===== config.mk =====
export PLATFORM = asap7
export DESIGN_NAME = flit_arbiter
export DESIGN_NICKNAME = d
export VERILOG_FILES = /design/src/rtl/flit_arb_pkg.sv /design/src/rtl/rr_pick.sv /design/src/rtl/flit_arbiter.sv
export SDC_FILE = /design/constraint.sdc
export NUM_CORES = 1
export LEC_CHECK = 0
export BUFFER_PORTS_ARGS = -buffer_cell BUFx2_ASAP7_75t_R
export CAP_MARGIN = 20
export CORE_ASPECT_RATIO = 2
export CORE_MARGIN = 1.2
export CORE_UTILIZATION = 35
export CORNER = TC
export CTS_BUF_LIST = BUFx4_ASAP7_75t_R BUFx8_ASAP7_75t_R BUFx16f_ASAP7_75t_R
export CTS_CLUSTER_DIAMETER = 15
export DETAILED_ROUTE_END_ITERATION = 8
export RECOVER_POWER = 25
export SLEW_MARGIN = 40
export SYNTH_ARGS = -nofsm -noshare
export SYNTH_HDL_FRONTEND = slang
export SYNTH_SLANG_ARGS = --single-unit

===== constraint.sdc =====
# times in ps, capacitances in fF
create_clock -name clk -period 290 [get_ports clk]
set_input_delay 29 -clock clk [delete_from_list [all_inputs] [get_ports clk]]
set_output_delay 29 -clock clk [all_outputs]
set_load 1 [all_outputs]

===== src/rtl/flit_arb_pkg.sv =====
// Shared types and default constants for the flit arbiter.
// The optional per-source statistics are enabled by defining FLIT_ARB_STATS_EN.
package flit_arb_pkg;

  localparam int unsigned FLIT_WIDTH = 11;
  localparam int unsigned ARB_N      = 4;
  localparam int unsigned ARB_BURST  = 4;

  typedef enum logic [0:0] {
    IDLE = 1'b0,
    LOCK = 1'b1
  } arb_state_e;

endpackage


===== src/rtl/rr_pick.sv =====
// Round-robin search: first set request at or after ptr, wrapping modulo N.
// Part of flit_arbiter (optional stats enabled by defining FLIT_ARB_STATS_EN).
module rr_pick #(
  parameter int unsigned N  = 4,
  parameter int unsigned IW = $clog2(N)
) (
  input  logic [N-1:0]  req,
  input  logic [IW-1:0] ptr,
  output logic [IW-1:0] sel,
  output logic          any
);

  // One spare bit so ptr + i never overflows before the modulo fold.
  logic [IW:0] idx;

  always_comb begin
    sel = '0;
    any = 1'b0;
    idx = '0;
    for (int i = 0; i < int'(N); i++) begin
      idx = {1'b0, ptr} + (IW + 1)'(i);
      if (idx >= (IW + 1)'(N)) begin
        idx = idx - (IW + 1)'(N);
      end
      if (!any && req[idx[IW-1:0]]) begin
        any = 1'b1;
        sel = idx[IW-1:0];
      end
    end
  end

endmodule


===== src/rtl/flit_arbiter.sv =====
// N-input round-robin flit arbiter with burst locking and a registered output stage.
// Define FLIT_ARB_STATS_EN to add the per-source grant_cnt output counters.
module flit_arbiter
  import flit_arb_pkg::*;
#(
  parameter int unsigned WIDTH = FLIT_WIDTH,
  parameter int unsigned N     = ARB_N,
  parameter int unsigned BURST = ARB_BURST
) (
  input  logic                   clk,
  input  logic                   rst_n,
  input  logic [N-1:0]           in_valid,
  input  logic [N*WIDTH-1:0]     in_data,
  output logic [N-1:0]           in_ready,
  output logic                   out_valid,
  output logic [WIDTH-1:0]       out_data,
  input  logic                   out_ready,
  output logic [$clog2(N)-1:0]   grant_id
`ifdef FLIT_ARB_STATS_EN
  ,
  output logic [N-1:0][15:0]     grant_cnt
`endif
);

  localparam int unsigned IW = $clog2(N);
  localparam int unsigned CW = 8;

  arb_state_e    state_q, state_d;
  logic [IW-1:0] rr_ptr_q, rr_ptr_d;
  logic [IW-1:0] owner_q, owner_d;
  logic [CW-1:0] count_q, count_d;

  logic             out_valid_q;
  logic [WIDTH-1:0] out_data_q;
  logic [IW-1:0]    grant_id_q;

  logic          can_load;
  logic          pick_any;
  logic [IW-1:0] pick_sel;
  logic [IW-1:0] src;
  logic [N-1:0]  ready;
  logic          xfer;

  function automatic logic [IW-1:0] next_port(input logic [IW-1:0] p);
    return (p == IW'(N - 1)) ? '0 : p + 1'b1;
  endfunction

  rr_pick #(
    .N  (N),
    .IW (IW)
  ) u_rr_pick (
    .req (in_valid),
    .ptr (rr_ptr_q),
    .sel (pick_sel),
    .any (pick_any)
  );

  // Readiness is gated by rst_n so in_ready drops the instant reset asserts.
  always_comb begin
    can_load = !out_valid_q || out_ready;
    src      = (state_q == LOCK) ? owner_q : pick_sel;
    ready    = '0;
    if (rst_n && ((state_q == LOCK) || pick_any)) begin
      ready[src] = can_load;
    end
    xfer = ready[src] && in_valid[src];
  end

  always_comb begin
    state_d  = state_q;
    owner_d  = owner_q;
    count_d  = count_q;
    rr_ptr_d = rr_ptr_q;
    unique case (state_q)
      IDLE: begin
        if (xfer) begin
          if (BURST > 1) begin
            state_d = LOCK;
            owner_d = pick_sel;
            count_d = CW'(1);
          end else begin
            rr_ptr_d = next_port(pick_sel);
          end
        end
      end
      LOCK: begin
        // Under backpressure everything holds; otherwise either continue or release.
        if (can_load) begin
          if (xfer && (count_q != CW'(BURST - 1))) begin
            count_d = count_q + 1'b1;
          end else begin
            state_d  = IDLE;
            count_d  = '0;
            rr_ptr_d = next_port(owner_q);
          end
        end
      end
      default: state_d = IDLE;
    endcase
  end

  always_ff @(posedge clk or negedge rst_n) begin
    if (!rst_n) begin
      state_q  <= IDLE;
      rr_ptr_q <= '0;
      owner_q  <= '0;
      count_q  <= '0;
    end else begin
      state_q  <= state_d;
      rr_ptr_q <= rr_ptr_d;
      owner_q  <= owner_d;
      count_q  <= count_d;
    end
  end

  always_ff @(posedge clk or negedge rst_n) begin
    if (!rst_n) begin
      out_valid_q <= 1'b0;
      out_data_q  <= '0;
      grant_id_q  <= '0;
    end else if (xfer) begin
      out_valid_q <= 1'b1;
      out_data_q  <= in_data[int'(src) * WIDTH +: WIDTH];
      grant_id_q  <= src;
    end else if (out_ready) begin
      out_valid_q <= 1'b0;
    end
  end

  assign in_ready  = ready;
  assign out_valid = out_valid_q;
  assign out_data  = out_data_q;
  assign grant_id  = grant_id_q;

`ifdef FLIT_ARB_STATS_EN
  logic [N-1:0][15:0] grant_cnt_q;

  always_ff @(posedge clk or negedge rst_n) begin
    if (!rst_n) begin
      grant_cnt_q <= '0;
    end else if (out_valid_q && out_ready && (grant_cnt_q[grant_id_q] != 16'hFFFF)) begin
      grant_cnt_q[grant_id_q] <= grant_cnt_q[grant_id_q] + 16'd1;
    end
  end

  assign grant_cnt = grant_cnt_q;
`endif

endmodule


===== asap7_excerpts/config.mk =====
# From asap7/config.mk (excerpt)
# A value set with ?= is a default, which the design's own settings replace.
export DONT_USE_CELLS          = *x1p*_ASAP7* *xp*_ASAP7*
export DONT_USE_CELLS          += SDF* ICG*
export IO_PLACER_H             ?= M4
export IO_PLACER_V             ?= M5
export PLACE_DENSITY ?= 0.60
export MIN_ROUTING_LAYER       ?= M2
export MIN_CLK_ROUTING_LAYER   ?= M4
export MAX_ROUTING_LAYER       ?= M7

===== asap7_excerpts/tech.lef =====
# From asap7/lef/asap7_tech_1x_201209.lef (excerpt)
LAYER M2
  TYPE ROUTING ;
  DIRECTION HORIZONTAL ;
  WIDTH 0.018 ;
  PITCH 0.045 0.036 ;
END M2
LAYER M3
  TYPE ROUTING ;
  DIRECTION VERTICAL ;
  PITCH 0.036 ;
  WIDTH 0.018 ;
END M3
LAYER M4
  TYPE ROUTING ;
  DIRECTION HORIZONTAL ;
  PITCH 0.048 ;
  WIDTH 0.024 ;
END M4
LAYER M5
  TYPE ROUTING ;
  DIRECTION VERTICAL ;
  PITCH 0.048 ;
  WIDTH 0.024 ;
END M5
LAYER M6
  TYPE ROUTING ;
  DIRECTION HORIZONTAL ;
  PITCH 0.064 ;
  WIDTH 0.032 ;
END M6
LAYER M7
  TYPE ROUTING ;
  DIRECTION VERTICAL ;
  PITCH 0.064 ;
  WIDTH 0.032 ;
  TYPE ROUTING ;
  DIRECTION VERTICAL ;
END M7
# From asap7/lef/asap7sc7p5t_28_R_1x_220121a.lef (excerpt)
SITE asap7sc7p5t
  CLASS CORE ;
  SIZE 0.054 BY 0.270 ;
END asap7sc7p5t

===== asap7_excerpts/setRC.tcl =====
# From asap7/setRC.tcl (excerpt)
# kohm/um and fF/um, for estimates until the routed wires are extracted.
set_layer_rc -layer M2 -resistance 4.62311E-02 -capacitance 1.84542E-01
set_layer_rc -layer M3 -resistance 3.63251E-02 -capacitance 1.53955E-01
set_layer_rc -layer M4 -resistance 2.03083E-02 -capacitance 1.89434E-01
set_layer_rc -layer M5 -resistance 1.93005E-02 -capacitance 1.71593E-01
set_layer_rc -layer M6 -resistance 1.18619E-02 -capacitance 1.76146E-01
set_layer_rc -layer M7 -resistance 1.25311E-02 -capacitance 1.47030E-01
set_wire_rc -signal -resistance 3.23151E-02 -capacitance 1.73323E-01
set_wire_rc -clock -resistance 5.13971E-02 -capacitance 1.44549E-01

===== asap7_excerpts/cells.lib =====
/* An excerpt, not the whole library; the values are those that the flow read. Cells: for some kinds
   of gate, the type with the most total area after synthesis of run 1. Some cells of the worst
   setup path after layout of run 1 are included. Some of that path's arcs have their delay table,
   with only the index points near the path's slews and loads. Of an arc's conditions, only those
   that set its delay on the path are kept. All files have the units and conditions of the first.
   Everything else is left out. */
/* asap7/lib/NLDM/asap7sc7p5t_AO_RVT_TT_nldm_211120.lib.gz */
library (asap7sc7p5t_AO_RVT_TT_nldm_211120) {
  delay_model : table_lookup;
  capacitive_load_unit (1,ff);
  leakage_power_unit : "1pW";
  time_unit : "1ps";
  voltage_unit : "1V";
  nom_temperature : 25;
  nom_voltage : 0.7;
  operating_conditions (PVT_0P7V_25C) {
    process : 1;
    temperature : 25;
    voltage : 0.7;
  }
  lu_table_template (delay_template_7x7_x1) {
    variable_1 : input_net_transition;
    variable_2 : total_output_net_capacitance;
  }
  cell (AO211x2_ASAP7_75t_R) {
    area : 0.23328;
    pin (Y) {
      direction : output;
      function : "(A1 * A2) + (B) + (C)";
      timing () {
        related_pin : "C";
        timing_sense : positive_unate;
        timing_type : combinational;
        when : "(A1 * !A2 * !B)";
        cell_fall (delay_template_7x7_x1) {
          index_1 ("10, 20, 40");
          index_2 ("1.44, 2.88, 5.76");
          values ( \
            "23.9031, 27.3672, 33.1034", \
            "26.8414, 30.2974, 36.0272", \
            "32.0079, 35.5241, 41.3551" \
          );
        }
      }
    }
    pin (A1) {
      direction : input;
      capacitance : 0.904652;
    }
    pin (A2) {
      direction : input;
      capacitance : 0.85239;
    }
    pin (B) {
      direction : input;
      capacitance : 0.820134;
    }
    pin (C) {
      direction : input;
      capacitance : 0.859869;
    }
  }
  cell (AO21x1_ASAP7_75t_R) {
    area : 0.08748;
    leakage_power () {
      value : 121.333;
    }
    pin (Y) {
      direction : output;
      function : "(A1 * A2) + (B)";
    }
    pin (A1) {
      direction : input;
      capacitance : 0.556025;
    }
    pin (A2) {
      direction : input;
      capacitance : 0.57002;
    }
    pin (B) {
      direction : input;
      capacitance : 0.570737;
    }
  }
}
/* asap7/lib/NLDM/asap7sc7p5t_INVBUF_RVT_TT_nldm_220122.lib.gz */
library (asap7sc7p5t_INVBUF_RVT_TT_nldm_211120) {
  lu_table_template (delay_template_7x7_x1) {
    variable_1 : input_net_transition;
    variable_2 : total_output_net_capacitance;
  }
  cell (BUFx3_ASAP7_75t_R) {
    area : 0.08748;
    pin (Y) {
      direction : output;
      function : "A";
      timing () {
        related_pin : "A";
        timing_sense : positive_unate;
        timing_type : combinational;
        cell_rise (delay_template_7x7_x1) {
          index_1 ("5, 10, 20");
          index_2 ("1.44, 2.88, 5.76");
          values ( \
            "15.3359, 17.743, 21.9643", \
            "17.108, 19.5031, 23.7218", \
            "20.3993, 22.7706, 26.961" \
          );
        }
      }
    }
    pin (A) {
      direction : input;
      capacitance : 0.62959;
    }
  }
  cell (BUFx6f_ASAP7_75t_R) {
    area : 0.1458;
    pin (Y) {
      direction : output;
      function : "A";
      timing () {
        related_pin : "A";
        timing_sense : positive_unate;
        timing_type : combinational;
        cell_rise (delay_template_7x7_x1) {
          index_1 ("10, 20");
          index_2 ("2.88, 5.76");
          values ( \
            "16.4199, 18.8364", \
            "19.7255, 22.1322" \
          );
        }
      }
    }
    pin (A) {
      direction : input;
      capacitance : 1.20287;
    }
  }
  cell (INVx1_ASAP7_75t_R) {
    area : 0.04374;
    leakage_power () {
      value : 51.1588;
    }
    pin (Y) {
      direction : output;
      function : "!A";
    }
    pin (A) {
      direction : input;
      capacitance : 0.619928;
    }
  }
}
/* asap7/lib/NLDM/asap7sc7p5t_OA_RVT_TT_nldm_211120.lib.gz */
library (asap7sc7p5t_OA_RVT_TT_nldm_211120) {
  lu_table_template (delay_template_7x7_x1) {
    variable_1 : input_net_transition;
    variable_2 : total_output_net_capacitance;
  }
  cell (OA211x2_ASAP7_75t_R) {
    area : 0.11664;
    leakage_power () {
      value : 158.446;
    }
    pin (Y) {
      direction : output;
      function : "(A1 * B * C) + (A2 * B * C)";
    }
    pin (A1) {
      direction : input;
      capacitance : 0.488092;
    }
    pin (A2) {
      direction : input;
      capacitance : 0.516908;
    }
    pin (B) {
      direction : input;
      capacitance : 0.393812;
    }
    pin (C) {
      direction : input;
      capacitance : 0.404454;
    }
  }
  cell (OA21x2_ASAP7_75t_R) {
    area : 0.10206;
    pin (Y) {
      direction : output;
      function : "(A1 * B) + (A2 * B)";
      timing () {
        related_pin : "A2";
        timing_sense : positive_unate;
        timing_type : combinational;
        cell_fall (delay_template_7x7_x1) {
          index_1 ("5, 10");
          index_2 ("1.44, 2.88");
          values ( \
            "23.7496, 27.2029", \
            "25.1128, 28.5773" \
          );
        }
      }
    }
    pin (A1) {
      direction : input;
      capacitance : 0.554684;
    }
    pin (A2) {
      direction : input;
      capacitance : 0.584891;
    }
    pin (B) {
      direction : input;
      capacitance : 0.572654;
    }
  }
}
/* asap7/lib/NLDM/asap7sc7p5t_SEQ_RVT_TT_nldm_220123.lib */
library (asap7sc7p5t_SEQ_RVT_TT_nldm_220123) {
  lu_table_template (delay_template_7x7) {
    variable_1 : input_net_transition;
    variable_2 : total_output_net_capacitance;
  }
  cell (DFFASRHQNx1_ASAP7_75t_R) {
    area : 0.37908;
    leakage_power () {
      value : 288.555;
    }
    pin (QN) {
      direction : output;
      function : "IQN";
      timing () {
        related_pin : "CLK";
        timing_sense : non_unate;
        timing_type : rising_edge;
        cell_fall (delay_template_7x7) {
          index_1 ("10, 20, 40");
          index_2 ("2.88, 5.76, 11.52");
          values ( \
            "68.9454, 82.3745, 103.994", \
            "72.3062, 85.7377, 107.359", \
            "77.9739, 91.4094, 113.046" \
          );
        }
      }
    }
    pin (CLK) {
      direction : input;
      capacitance : 0.462899;
    }
    pin (D) {
      direction : input;
      capacitance : 0.561679;
    }
    pin (RESETN) {
      direction : input;
      capacitance : 0.73979;
    }
    pin (SETN) {
      direction : input;
      capacitance : 1.07945;
    }
    ff (IQN,IQNN) {
      clear : "!SETN";
      clocked_on : "CLK";
      next_state : "!D";
      preset : "!RESETN";
    }
  }
}
/* asap7/lib/NLDM/asap7sc7p5t_SIMPLE_RVT_TT_nldm_211120.lib.gz */
library (asap7sc7p5t_SIMPLE_RVT_TT_nldm_211120) {
  lu_table_template (delay_template_7x7_x1) {
    variable_1 : input_net_transition;
    variable_2 : total_output_net_capacitance;
  }
  cell (AND3x1_ASAP7_75t_R) {
    area : 0.08748;
    pin (Y) {
      direction : output;
      function : "(A * B * C)";
      timing () {
        related_pin : "B";
        timing_sense : positive_unate;
        timing_type : combinational;
        cell_rise (delay_template_7x7_x1) {
          index_1 ("10, 20, 40");
          index_2 ("0.72, 1.44");
          values ( \
            "24.1001, 27.8392", \
            "26.3619, 30.0796", \
            "30.2558, 34.1009" \
          );
        }
      }
    }
    pin (A) {
      direction : input;
      capacitance : 0.589755;
    }
    pin (B) {
      direction : input;
      capacitance : 0.553015;
    }
    pin (C) {
      direction : input;
      capacitance : 0.55229;
    }
  }
  cell (NAND2x2_ASAP7_75t_R) {
    area : 0.1458;
    pin (Y) {
      direction : output;
      function : "(!A) + (!B)";
      timing () {
        related_pin : "B";
        timing_sense : negative_unate;
        timing_type : combinational;
        cell_rise (delay_template_7x7_x1) {
          index_1 ("5, 10");
          index_2 ("1.44, 2.88");
          values ( \
            "8.55846, 11.6375", \
            "10.295, 13.3457" \
          );
        }
      }
    }
    pin (A) {
      direction : input;
      capacitance : 1.92205;
    }
    pin (B) {
      direction : input;
      capacitance : 2.03952;
    }
  }
  cell (NOR2x1_ASAP7_75t_R) {
    area : 0.08748;
    leakage_power () {
      value : 82.0628;
    }
    pin (Y) {
      direction : output;
      function : "(!A * !B)";
    }
    pin (A) {
      direction : input;
      capacitance : 1.00136;
    }
    pin (B) {
      direction : input;
      capacitance : 1.01718;
    }
  }
}

# [After elaboration in Yosys (flattened, before gate mapping)]
# Cells that the tools add are included.
[word_totals] memories=0 wordCells=91 rom_bits=0 regBits=27 mem_bits_rw=0 latchBits=0 in_bits=51
[op_classes] n_lt_le_gt_ge=10 n_bitwise=3 n_reduce_logical=17 add_sub_neg=9 mux=39 eq_ne=4 n_div=0 n_mul=1 shifts=1
[ops] cell="indexed part select 44 x 7 -> 11 bit" count=1
[ops] cell="two-way mux 8 bit" count=3
[ops] cell="two-way mux 2 bit" count=10
[ops] cell="two-way mux 1 bit" count=16
[ops] cell="one-hot mux 8 bit (2 select lines)" count=1
[ops] cell="< comparator 2 x 3 -> 1 bit (second input constant)" count=5
[ops] cell="binary-select mux 1 bit (select 2 bit)" count=6
[ops] cell=">= comparator 3 bit (second input constant)" count=3
[ops] cell="adder 8 x 1 -> 8 bit (second input constant)" count=1
[ops] cell="!= test 8 x 2 -> 1 bit (second input constant)" count=1
[ops] cell="subtractor 2 x 1 -> 2 bit (second input constant)" count=4
[ops] cell="logical AND 1 bit" count=7
[ops] cell="adder 2 x 2 -> 3 bit (second input constant)" count=2
[ops] cell="multiplier 2 x 4 -> 6 bit (second input constant)" count=1
[ops] cell="AND 4 bit" count=1
[ops] cell="zero test 1 bit" count=4
[ops] cell="two-way mux 4 bit" count=1
[ops] cell="AND reduction 2 bit" count=2
[ops] cell="adder 2 x 1 -> 3 bit (second input constant)" count=1
[ops] cell=">= comparator 2 x 3 -> 1 bit (second input constant)" count=1
[ops] cell="AND reduction 3 bit" count=1
[ops] cell="adder 2 x 1 -> 2 bit (second input constant)" count=1
[ops] cell="demux 1 bit (select 2 bit)" count=1
[ops] cell="equality test 2 bit (second input constant)" count=1
[ops] cell="7 further kinds" count=9

# [Longest topological paths before layout]
# Gate-level depths: netlist of run 1.
[depth] ltp_word=28 ltp_mapped=9 depth_no_buf=7

# [By module]
# A second synthesis of run 1 with hierarchy kept.
[unflattened] cells_unflattened=227 area_unflattened_um2=28.927
[by_module_without_submodules] mod="flit_arbiter" area_per_inst_um2=27.542 seq_area_each_um2=10.235 cells_per_inst=212 n_inst=1
[by_module_without_submodules] mod="rr_pick" area_per_inst_um2=1.385 seq_area_each_um2=0.000 cells_per_inst=15 n_inst=1

# [Worst setup path after synthesis of run 1]
# OpenSTA, ideal clock, no wires.
[synth_timing] path_type="register to register" startpoint="reg rr_ptr_q[1]" endpoint="reg count_q[5]" period_less_slack_ps=325.8 setup_ps=20.5 path_buffers=1 setup_slack_ps=-35.8 arrival_time_ps=305.3 path_stages_with_launch=9 path_cell_list="DFFASRHQNx1 > INVx1 > AO21x1 > AO211x2 > AO21x1 > AOI22x1 > BUFx6f > AND4x1 > AO221x2"
[synth_between] elab_chain_len=28 elab_cells_between_ends=58 classes_between="add/sub: 7; order compare: 6; eq/ne: 1; mux: 31; bitwise: 1; reduce/logical: 12"
[synth_rtl] item="start, declared" line_no="flit_arbiter.sv:29" source="logic [IW-1:0] rr_ptr_q, rr_ptr_d;"
[synth_rtl] item="start signal, assigned" line_no="flit_arbiter.sv:110" source="rr_ptr_q <= rr_ptr_d;"
[synth_rtl] item="parallel branches: the longest is 23 deep, another holds adder 2 x 1 -> 3 bit"
[synth_rtl] item="logical AND 1 bit (*)" line_no="flit_arbiter.sv:66" source="xfer = ready[src] && in_valid[src];"
[synth_rtl] item="logical AND 1 bit" line_no="flit_arbiter.sv:89" source="if (xfer && (count_q != CW'(BURST - 1))) begin"
[synth_rtl] item="two-way mux 8 bit" line_no="flit_arbiter.sv:89"
[synth_rtl] item="two-way mux 8 bit" line_no="flit_arbiter.sv:88" source="if (can_load) begin"
[synth_rtl] item="one-hot mux 8 bit (2 select lines)" line_no="flit_arbiter.sv:74" source="unique case (state_q)"
[synth_rtl] item="end signal, assigned" line_no="flit_arbiter.sv:112" source="count_q <= count_d;"
[synth_rtl] item="end, declared" line_no="flit_arbiter.sv:31" source="logic [CW-1:0] count_q, count_d;"
# Every way passes the cells marked *. The select of a mux whose other input is x is not followed.
# A chain may end at the register's enable or synchronous reset.

# [Worst setup path in the final report of run 1]
[layout_timing] startpoint="reg rr_ptr_q[1]" endpoint="out in_ready[1]"
[layout_between] elab_chain_len=21 elab_cells_between_ends=47 classes_between="add/sub: 7; order compare: 6; mux: 24; bitwise: 1; reduce/logical: 9"
[layout_rtl] item="parallel branches: the longest is 20 deep, another holds adder 2 x 1 -> 3 bit"
[layout_rtl] item="two-way mux 4 bit (*)" line_no="flit_arbiter.sv:63" source="if (rst_n && ((state_q == LOCK) || pick_any)) begin"
[layout_rtl] item="end, declared" line_no="flit_arbiter.sv:14" source="output logic [N-1:0] in_ready,"
# Marked as above.

# [The excerpt's cells in the synthesized netlist of run 1]
[synth_cell_usage] cell="DFFASRHQNx1" count=27 area_um2=10.235
[synth_cell_usage] cell="AO21x1" count=52 area_um2=4.549
[synth_cell_usage] cell="INVx1" count=75 area_um2=3.280
[synth_cell_usage] cell="OA211x2" count=14 area_um2=1.633
[synth_cell_usage] cell="OA21x2" count=16 area_um2=1.633
[synth_cell_usage] cell="NOR2x1" count=10 area_um2=0.875
[synth_cell_usage] cell="AND3x1" count=9 area_um2=0.787
[synth_cell_usage] cell="BUFx6f" count=4 area_um2=0.583
[synth_cell_usage] cell="AO211x2" count=1 area_um2=0.233
[synth_cell_usage] cell="BUFx3" count=2 area_um2=0.175
[synth_cell_usage] cell="NAND2x2" count=1 area_um2=0.146
[synth_cell_usage] cell="types not in the excerpt (25)" count=81 area_um2=9.142
[synth_cell_usage] cell="total" count=292 area_um2=33.272

# [Worst setup path after layout of run 1, arc by arc]
# Loads are pin plus wire capacitance. Wire resistance can move a delay away from a plain table lookup.
[layout_launch] path_type="register to output" launch_clock_arrival_ps=55.8
[layout_arcs] cell="DFFASRHQNx1" arc="CLK -> QN" edges="rise -> fall" input_wire_delay_ps=0.0 input_transition_ps=29.2 output_load_fF=5.14 arc_delay_ps=85.3
[layout_arcs] cell="AND2x2" arc="A -> Y" edges="fall -> fall" input_wire_delay_ps=0.3 input_transition_ps=54.8 output_load_fF=0.78 arc_delay_ps=34.2
[layout_arcs] cell="OA21x2" arc="A2 -> Y" edges="fall -> fall" input_wire_delay_ps=0.1 input_transition_ps=9.3 output_load_fF=1.98 arc_delay_ps=26.1
[layout_arcs] cell="AO211x2" arc="C -> Y" edges="fall -> fall" input_wire_delay_ps=0.2 input_transition_ps=13.7 output_load_fF=4.37 arc_delay_ps=31.0
[layout_arcs] cell="BUFx12f" arc="A -> Y" edges="fall -> fall" input_wire_delay_ps=0.8 input_transition_ps=21.9 output_load_fF=3.75 arc_delay_ps=21.2
[layout_arcs] cell="NAND2x2" arc="B -> Y" edges="fall -> rise" input_wire_delay_ps=0.7 input_transition_ps=7.8 output_load_fF=1.95 arc_delay_ps=10.6
[layout_arcs] cell="BUFx6f" arc="A -> Y" edges="rise -> rise" input_wire_delay_ps=0.2 input_transition_ps=15.8 output_load_fF=4.54 arc_delay_ps=19.3
[layout_arcs] cell="AND3x1" arc="B -> Y" edges="rise -> rise" input_wire_delay_ps=1.0 input_transition_ps=12.1 output_load_fF=0.93 arc_delay_ps=25.6
[layout_arcs] cell="BUFx3" arc="A -> Y" edges="rise -> rise" input_wire_delay_ps=0.1 input_transition_ps=15.2 output_load_fF=1.14 arc_delay_ps=18.3
[layout_path_end] arrival_time_ps=331.0 required_time_ps=261.0 setup_slack_ps=-70.0

==> summary.md, run 1 <==
| Metric | Value |
|---|---|
| Mapped Cells | `292` |
| Hold Crit Depth | `3` |
| First-pass GRT wire length | `1380 µm` |
| Post-layout minimum cycle time | `360.0 ps` |
| R2r endpoint | `count_q[5]$_DFFE_PN0P_` |
| Clock Sinks | `27` |
| Die Wd | `9.294 µm` |
| Initial DRC Count | `41` |
| Worst-path clk slew | `between 30 and 40 ps` |
| DRT Pass-1 Iters | `2` |
| Share of cells above drive strength 1 | `0.4480` |
| P&R area growth vs syn | `41.63%` |
| Initial Util | `0.3622` |
| Endpoint with the worst hold slack | `out_valid$_DFFE_PN0P_` |
| RSZ-0062 raised after global routing | `yes` |
| Final #Nets | `485` |
| Crit-path cells | `AND2x2 -> OA21x2 -> AO211x2 -> BUFx12f -> NAND2x2 -> BUFx6f -> AND3x1 -> BUFx3` |
| M3 Track Usage GR | `0.1788` |
| Final Setup Violations | `31` |
| #FFs+latches synth | `27` |
| CP max-delay cell | `DFFASRHQNx1` |
| Pin count of the biggest net entering global routing | `28` |
| Post-synthesis cell area | `33.27 µm²` |
| Slowest stage delay, CP | `85 ps` |
| Crit path launch type | `flip-flop` |
| Die area | `around 150 µm²` |
| Number of remaining DRC errors | `0` |
| M2 Use GR | `0.1094` |
| Clock Path Buffers | `2` |
| Final hold violations | `0` |
| Hold/Removal Path Class | `in -> reg` |
| DP HPWL | `677.7 µm` |
| Critical path type | `reg -> out` |
| Top delay family on crit path | `flip-flops` |
| DP Worst Slack | `-44.98 ps` |
| Clk Latency, worst-skew pair | `56 ps` |
| CTS tree | `done` |
| WP data arrival | `331 ps` |
| Final period utilization | `1.241` |
| IO buf count | `68` |
| Fmax | `approximately 2.8 GHz` |
| ANT cells | `0` |
| Die H | `16.19 µm` |
| Via count of the routed design | `3010` |
| CTS HTree Levels | `1` |
| Most frequent cells in the layout | `74 x INVx1, 68 x BUFx2, 51 x AO21x1, 50 x BUFx3` |
| Setup crit start | `rr_ptr_q[1]$_DFFE_PN0P_` |
| I/O Pins | `69` |
| GRT M4 Usage | `0.01531` |
| CP endpoint kind | `output pin` |
| Number of buffers and inverters on the critical path | `3` |
| Rows | `50` |
| Cell variety after synth | `36` |
| Core box area | `between 90 and 100 µm²` |
| Tot GR Track Use | `0.07034` |
| Vias in the first global route | `3088` |
| Fill cells | `571` |
| Pwr Density | `23750 mW/mm²` |
| Lkg Pwr | `roughly 35 nW` |
| HP Start | `out_ready` |
| Slew headroom | `0.6232` |
| Synth Warn # | `1` |
| CTS buffer count | `3` |
| Flop-to-flop setup slack | `-68 ps` |
| Crit Path Max Fanout | `7` |
| DP Cell Count | `about 510` |
| DR vias/cell | `roughly 5.6` |
| Gr ovfl total | `0` |
| Setup_tns | `-1841 ps` |
| Avg Cell Area, Syn | `0.1139 µm²` |
| GP Congestion | `0.5236` |
| Wire per inst | `1.619 µm` |
| Commonest non-fill, non-tap cell in the layout | `INVx1` |
| Fin Clk Skew | `between 3 and 4 ps` |
| Status | `finished with violations` |
| Max Cap Viol | `0` |
| R2r worst-path depth | `10` |
| Final std cells w/o fill | `~530` |
| ANT nets after route | `0` |
| Drt total wl | `863 µm` |
| Fin. max-slew vios | `0` |
| Gr busiest metal | `M3` |
| Violated checks | `negative setup slack` |
| R2R Path Start | `rr_ptr_q[1]$_DFFE_PN0P_` |
| Maximum vdd ir drop | `4.702 mV` |
| Root Driver | `BUFx4` |
| Sequential area share after synthesis | `0.3076` |
| Slew @ Worst Pin | `120.6 ps` |
| Critical Path RT | `261 ps` |
| Final setup margin | `-69.97 ps` |
-- state kept, by name, indices dropped and copies added, names as in the netlist --
signal	count
count_q	8
grant_id	2
out_data	11
out_valid	1
owner_q	2
rr_ptr_q	2
state_q	1
-- metrics by stage --
step	power, mW	hold slack [ps]	instance area [µm²]	utilization
4_1_cts	1.100	8.842	46.66	0.5079
2_1_floorplan	0.7645	7.837	34.44	-
3_3_place_gp	0.9582	60.71	44.56	0.4851
5_1_grt	1.166	9.247	47.12	0.5130
6_report	1.119	6.950	47.12	0.5130
3_5_place_dp	0.9617	61.09	44.56	0.4851
-- area by class of cell --
type                       instances  area (µm²)  share of cell area
multi-input combinational        172       18.34              0.3892
clock inverter                     1     0.05832            0.001238
inverter                          76       3.368             0.07147
tap                              100       2.916             0.06188
timing repair buffer             127       10.72              0.2274
sequential                        27       10.24              0.2172
tie                               27       1.181             0.02506
clock buffer                       3      0.3062            0.006498
-- cell usage after synthesis, drive strengths merged --
master      n  share of area
TIEHI       1         0.0013
AND3        9          0.024
XNOR2       3          0.014
OR2         4          0.011
DFFASRHQN  27           0.31
AOI211      2          0.011
BUF        16          0.045
AO31        2          0.014
OAI21      12          0.042
AO21       53           0.14
NAND2       5          0.015
AO221       3          0.014
XOR2        1         0.0048
AOI21       1         0.0035
AO22        2         0.0083
OA21       16          0.049
AOI22       2         0.0088
OA31        1         0.0066
AND4        5          0.015
OA211      14          0.049
AOI221      2          0.012
AND2        9          0.024
AO211       1         0.0070
OR4         6          0.019
NOR2       10          0.026
AO32        4          0.014
INV        76           0.10
OR3         5          0.013
-- kinds of logic after synthesis --
| logic type | synth area share |
|---|---|
| XOR/XNOR | 0.01928 |
| buffers and inverters | 0.1455 |
| other | 0.001315 |
| AND/OR/NAND/NOR | 0.1464 |
| flip-flops | 0.3076 |
| AO/OA/AOI/OAI | 0.3799 |
-- routing by layer --
metal	wire, µm	share of wire	vias to the layer above
M1	-	-	1230
M2	258	0.30	1609
M3	505	0.59	126
M4	46	0.053	45
M5	53	0.061	0
M6	0	0	0
M7	0	0	-
-- report_power, final --
| part | total, mW | leakage, nW | internal [mW] | switching [mW] |
|---|---|---|---|---|
| combinational | 0.866 | 30.2 | 0.480 | 0.386 |
| clock | 0.0556 | 0.409 | 0.0199 | 0.0357 |
| sequential | 0.198 | 4.50 | 0.164 | 0.0341 |
-- tightest hold or removal path: cells and delay by family --
kind | cells | cell delay, ps
buffers and inverters | 1 | 16
AO/OA/AOI/OAI | 1 | 22
AND/OR/NAND/NOR | 1 | 15
-- worst max-delay path by stage --
stage | to | cells past startpoint
global placement | out_data[6]$_DFFE_PN0P_ | 9
floorplan | count_q[5]$_DFFE_PN0P_ | 8
global route | in_ready[1] | 8
detailed placement | out_data[6]$_DFFE_PN0P_ | 9
CTS | in_ready[1] | 8
finish | in_ready[1] | 8
-- timing repair --
| action | CTS | global route |
|---|---|---|
| setup buffers | 13 | 4 |
| endpoints found under the setup margin | 31 | 31 |
| pin swaps | 8 | 2 |
| hold buffers | 1 | 0 |
| gates resized for setup | 7 | 4 |
| hold endpoints to repair | 27 | 0 |
| cloned | 3 | 0 |
Note: power is estimated with default switching activity, not from simulation.
==> inputs of run 2 (changes only) <==
==> constraint.sdc (replaced) <==
# times in ps, capacitances in fF
create_clock -name clk -period 290 [get_ports clk]
set_input_delay 43.5 -clock clk [delete_from_list [all_inputs] [get_ports clk]]
set_output_delay 43.5 -clock clk [all_outputs]
set_load 1 [all_outputs]
==> summary.md, run 2 (synthesized netlist as in run 1, its figures left out) <==
| Metric | Value |
|---|---|
| Gr ovfl total | `0 (unchanged)` |
| CTS tree | `done` |
| Final hold violations | `0 (unchanged)` |
| Via count of the routed design | `2966 (-1.5%)` |
| Pin count of the biggest net entering global routing | `28 (unchanged)` |
| Storage cell area | `10.24 µm² (unchanged)` |
| Die area | `150.5 µm² (unchanged)` |
| CTS HTree Levels | `1 (unchanged)` |
| DP HPWL | `699.1 µm (+3.2%)` |
| Slew @ Worst Pin | `122.1 ps (+1.492 ps)` |
| Most frequent cells in the layout | `74 x INVx1, 65 x BUFx2, 51 x AO21x1, 42 x BUFx3` |
| Multi-input gate area | `18.44 µm² (+0.56%)` |
| Wire length on M3 | `511 µm (+1.2%)` |
| Clk Latency, worst-skew pair | `59 ps (+3 ps)` |
| Root Driver | `BUFx4` |
| Commonest non-fill, non-tap cell in the layout | `INVx1` |
| Number of buffers and inverters on the critical path | `3 (unchanged)` |
| R2r worst-path depth | `11 (+1)` |
| Final setup margin | `-74.30 ps (-4.334 ps)` |
| Tot GR Track Use | `0.07308 (+0.002739)` |
| Rows | `50 (unchanged)` |
| First-pass GRT wire length | `1405 µm (+1.8%)` |
| Max Cap Viol | `0 (unchanged)` |
| Slew headroom | `0.6185 (-0.004664)` |
| Crit Path Max Fanout | `6 (-1)` |
| ANT cells | `0 (unchanged)` |
| GP Congestion | `0.5064 (-3.3%)` |
| Core box area | `91.85 µm² (unchanged)` |
| IO buf count | `68 (unchanged)` |
| Fin Clk Skew | `5.692 ps (+1.971 ps)` |
| CP endpoint kind | `output pin` |
| DRT Pass-1 Iters | `3 (+1)` |
| Hold Crit Depth | `3 (unchanged)` |
| Fin util | `0.5078 (-0.005238)` |
| P&R area growth vs syn | `40.18%` |
| Pwr Density | `23660 mW/mm² (-0.35%)` |
| Highest Signal Layer | `M5` |
| WL M2 | `254 µm (-1.6%)` |
| DR vias/cell | `5.650 (about the same)` |
| Slowest stage delay, CP | `77 ps (-9 ps)` |
| Violated checks | `negative setup slack` |
| Total power | `1.104 mW (-1.4%)` |
| Hold/Removal Path Class | `in -> reg` |
| Setup_tns | `-1897 ps (-55.66 ps)` |
| Die Wd | `9.294 µm (unchanged)` |
| Fmax | `2.745 GHz (-1.2%)` |
| DP Cell Count | `506 (-0.39%)` |
| Status | `finished with violations` |
| Drt total wl | `879 µm (+1.9%)` |
| Fill cells | `565 (-1.1%)` |
| Critical Path RT | `247 ps (-15 ps)` |
| Initial Util | `0.3622 (unchanged)` |
| Worst-path clk slew | `34 ps (+3 ps)` |
| Max FFs per register | `11 (unchanged)` |
| Initial DRC Count | `39 (-4.9%)` |
| Final #Nets | `477 (-1.6%)` |
| Maximum vdd ir drop | `4.591 mV (-2.3%)` |
| ANT nets after route | `0 (unchanged)` |
| Final period utilization | `1.256 (+0.01494)` |
| Share of cells above drive strength 1 | `0.4400 (-0.008037)` |
| Final std cells w/o fill | `525 (-1.5%)` |
| Worst path depth | `8 (unchanged)` |
| CP max-delay cell | `DFFASRHQNx1` |
| Die H | `16.19 µm (unchanged)` |
| Crit-path cells | `BUFx3 -> AND3x1 -> AOI221x1 -> AO31x2 -> BUFx6f -> AND2x4 -> AND3x1 -> BUFx3` |
| RSZ-0062 raised after global routing | `yes` |
| Vias in the first global route | `3085 (-0.097%)` |
| WP data arrival | `321 ps (-10 ps)` |
| Final Setup Violations | `31 (unchanged)` |
| Routed wl M4 | `49 µm (+6.5%)` |
| Post-layout minimum cycle time | `364.3 ps (+4.334 ps)` |
| Lkg Pwr | `34.70 nW (-1.0%)` |
| Wire per inst | `1.674 µm (+3.4%)` |
| Critical path type | `reg -> out` |
| Clock Path Buffers | `2 (unchanged)` |
| Top delay family on crit path | `flip-flops` |
| Number of remaining DRC errors | `0 (unchanged)` |
| CTS buffer count | `3 (unchanged)` |
| Fin. max-slew vios | `0 (unchanged)` |
| Clock Sinks | `27 (unchanged)` |
| Crit path launch type | `flip-flop` |
| I/O Pins | `69 (unchanged)` |
## run 2: worst min-delay path: cells and delay by family
kind / cells / cell delay (ps)
compound gates: 1 / 21
buf+inv: 1 / 16
simple gates: 1 / 14
## run 2: area by class of cell
type,instances,share of cell area
multi-input combinational,173,0.3954
sequential,27,0.2194
timing repair buffer,118,0.2166
inverter,76,0.07221
tap,100,0.06252
tie,27,0.02532
clock buffer,3,0.006565
clock inverter,1,0.001876
## run 2: final timing paths
| check | endpoint | slack, ps | startpoint |
|---|---|---|---|
| max | in_ready[3] | -74 | rr_ptr_q[1]$_DFFE_PN0P_ |
| max in group asynchronous | out_data[7]$_DFFE_PN0P_ | 240 | rst_n |
| min in group asynchronous | count_q[5]$_DFFE_PN0P_ | 18 | rst_n |
| min | out_valid$_DFFE_PN0P_ | 17 | out_ready |
| min reg2reg | out_data[10]$_DFFE_PN0P_ | 67 | out_data[10]$_DFFE_PN0P_ |
| max reg2reg | grant_id[1]$_DFFE_PN0P_ | -68 | rr_ptr_q[1]$_DFFE_PN0P_ |
## run 2: per-stage QoR
step | setup slack [ps] | hold WS, ps | area [µm²]
2_1_floorplan | -35.13 | 22.34 | 34.51
3_3_place_gp | -49.17 | 68.60 | 44.26
3_5_place_dp | -51.67 | 69.07 | 44.26
4_1_cts | -73.03 | 8.184 | 46.47
5_1_grt | -82.29 | 17.36 | 46.64
6_report | -74.30 | 17.06 | 46.64
## run 2: layer usage
metal  vias up  track usage
M7           -            0
M6           0            0
M5           0      0.03899
M4          49      0.01531
M3         134       0.1846
M2        1568       0.1094
M1        1215            -
## run 2: where the power goes
part           total [mW]  internal (mW)  switching (mW)  leakage (nW)
Combinational       0.850          0.464           0.386          29.7
Sequential          0.194          0.164          0.0303          4.50
Clock              0.0593         0.0207          0.0386         0.460
Total                1.10          0.648           0.455          34.7
## run 2: repair_timing
| action | in CTS | in global routing |
|---|---|---|
| setup endpoints to repair | 31 | 31 |
| setup buffers | 12 | 1 |
| pin swaps | 8 | 4 |
| gates resized for setup | 16 | 3 |
| hold buffers | 0 | 0 |
| cloned | 2 | 0 |
==> inputs of run 3 (changes only) <==
--- a/config.mk
+++ b/config.mk
@@ -15,6 +15,7 @@
 export CTS_CLUSTER_DIAMETER = 15
 export DETAILED_ROUTE_END_ITERATION = 8
 export RECOVER_POWER = 25
+export SKIP_LAST_GASP = 1
 export SLEW_MARGIN = 40
 export SYNTH_ARGS = -nofsm -noshare
 export SYNTH_HDL_FRONTEND = slang
==> summary.md, run 3 (synthesized netlist as in run 1, its figures left out) <==
| Metric | Value |
|---|---|
| Status | `finished with violations` |
| Violated checks | `negative setup slack` |
| Worst-path clk slew | `34 ps (about the same)` |
| Critical Path RT | `247 ps (about the same)` |
| Pwr Density | `23660 mW/mm² (about the same)` |
| P&R area growth vs syn | `40.14% (about the same)` |
| Rows | `50 (unchanged)` |
| CTS buffer count | `3 (unchanged)` |
| Max Cap Viol | `0 (unchanged)` |
| Clock Sinks | `27 (unchanged)` |
| CP endpoint kind | `output pin` |
| Tot GR Track Use | `0.07308 (unchanged)` |
| Commonest non-fill, non-tap cell in the layout | `INVx1` |
| Lkg Pwr | `34.64 nW (-0.16%)` |
| Maximum vdd ir drop | `4.591 mV (about the same)` |
| Storage cell area | `10.24 µm² (unchanged)` |
| Post-layout minimum cycle time | `365.1 ps (+0.8208 ps)` |
| Root Driver | `BUFx4` |
| Final #Nets | `477 (unchanged)` |
| ANT cells | `0 (unchanged)` |
| Fin. max-slew vios | `0 (unchanged)` |
| Die area | `150.5 µm² (unchanged)` |
| Share of cells above drive strength 1 | `0.4400 (unchanged)` |
| Die H | `16.19 µm (unchanged)` |
| Finished Cell Area | `46.63 µm² (about the same)` |
| DR vias/cell | `5.650 (unchanged)` |
| DRT Pass-1 Iters | `3 (unchanged)` |
| Critical path type | `reg -> out` |
| Fin util | `0.5076 (about the same)` |
| Crit path launch type | `flip-flop` |
| Multi-input gate area | `18.44 µm² (unchanged)` |
| First-pass GRT wire length | `1405 µm (unchanged)` |
| Clock Path Buffers | `2 (unchanged)` |
| Fmax | `2.739 GHz (-0.22%)` |
| DP HPWL | `699.1 µm (unchanged)` |
| Final hold violations | `0 (unchanged)` |
| Number of remaining DRC errors | `0 (unchanged)` |
| Final hold slack | `17.06 ps (-0.004600 ps)` |
| Initial DRC Count | `39 (unchanged)` |
| IO buf count | `68 (unchanged)` |
| Fin Clk Skew | `5.695 ps (+0.003300 ps)` |
| DP Worst Slack | `-51.67 ps (unchanged)` |
| Crit Path Max Fanout | `6 (unchanged)` |
| Initial Util | `0.3622 (unchanged)` |
| Wire per inst | `1.674 µm (unchanged)` |
| Core box area | `91.85 µm² (unchanged)` |
| Fill cells | `565 (unchanged)` |
| RSZ-0062 raised after global routing | `yes` |
| I/O Pins | `69 (unchanged)` |
| Vias in the first global route | `3085 (unchanged)` |
| Most frequent cells in the layout | `74 x INVx1, 66 x BUFx2, 51 x AO21x1, 41 x BUFx3` |
| GP Congestion | `0.5064 (unchanged)` |
| Gr ovfl total | `0 (unchanged)` |
| DP Area | `44.26 µm² (unchanged)` |
| Final period utilization | `1.259 (+0.002830)` |
| WP data arrival | `322 ps (about the same)` |
| Via count of the routed design | `2966 (unchanged)` |
| Pin count of the biggest net entering global routing | `28 (unchanged)` |
| Die Wd | `9.294 µm (unchanged)` |
| Setup_tns | `-1898 ps (-0.6800 ps)` |
| Drt total wl | `879 µm (unchanged)` |
| Hold/Removal Path Class | `in -> reg` |
| Final setup margin | `-75.12 ps (-0.8208 ps)` |
| Hold_buf cts | `0 (unchanged)` |
| ANT nets after route | `0 (unchanged)` |
| Final Setup Violations | `31 (unchanged)` |
| Slew @ Worst Pin | `122.1 ps (unchanged)` |
| Clk Latency, worst-skew pair | `59 ps (about the same)` |
| CTS tree | `done` |
| Slew headroom | `0.6185 (unchanged)` |
| Max FFs per register | `11 (unchanged)` |
| CTS HTree Levels | `1 (unchanged)` |
run 3: metal layers:
| metal | wire [µm] | vias to the layer above | global-route usage |
|---|---|---|---|
| M7 | 0 | - | 0 |
| M6 | 0 | 0 | 0 |
| M5 | 64 | 0 | 0.03899 |
| M4 | 49 | 49 | 0.01531 |
| M3 | 511 | 134 | 0.1846 |
| M2 | 254 | 1568 | 0.1094 |
| M1 | - | 1215 | - |
run 3: path summary, 6_finish.rpt:
kind	start	endpoint	slack (ps)	cells past startpoint
worst max-delay path	rr_ptr_q[1]$_DFFE_PN0P_	in_ready[3]	-75	8
worst min-delay path	out_ready	out_valid$_DFFE_PN0P_	17	3
worst max register to register	rr_ptr_q[1]$_DFFE_PN0P_	grant_id[1]$_DFFE_PN0P_	-68	11
worst min register to register	out_data[10]$_DFFE_PN0P_	out_data[10]$_DFFE_PN0P_	67	2
max in group asynchronous	rst_n	out_data[7]$_DFFE_PN0P_	240	2
min in group asynchronous	rst_n	count_q[5]$_DFFE_PN0P_	18	2
run 3: final cells by class:
class / count / share of cell area
Inverter: 76 / 0.07223
Tap cell: 100 / 0.06254
Timing Repair Buffer: 118 / 0.2164
Tie cell: 27 / 0.02533
Sequential cell: 27 / 0.2195
Multi-Input combinational cell: 173 / 0.3956
Clock buffer: 3 / 0.006567
Clock inverter: 1 / 0.001876
run 3: worst max-delay path, cell delays in order, from the launching register on:
cell         delay, ps
DFFASRHQNx1         77
BUFx3               31
AND3x1              18
AOI221x1            20
AO31x2              29
BUFx6f              21
AND2x4              22
AND3x1              25
BUFx2               19
run 3: timing repair:
action                     4_1_cts  5_1_grt
resized for setup               15        3
hold endpoints to repair         0        0
gates cloned                     2        0
setup endpoints to repair       31       31
setup buffers                   12        1
pin swaps                        8        4
run 3: report_power, final:
part           internal (mW)  switching [mW]  total [mW]
Combinational          0.464           0.386       0.850
Sequential             0.164          0.0303       0.194
Clock                 0.0207          0.0386      0.0593
Total                  0.648           0.455        1.10
run 3: stage by stage:
| stage | power [mW] | cells |
|---|---|---|
| finish | 1.103 | 525 |
| global route | 1.150 | 525 |
| CTS | 1.095 | 524 |
| detailed placement | 0.9488 | 506 |
| global placement | 0.9436 | 506 |
| floorplan | 0.7696 | 318 |
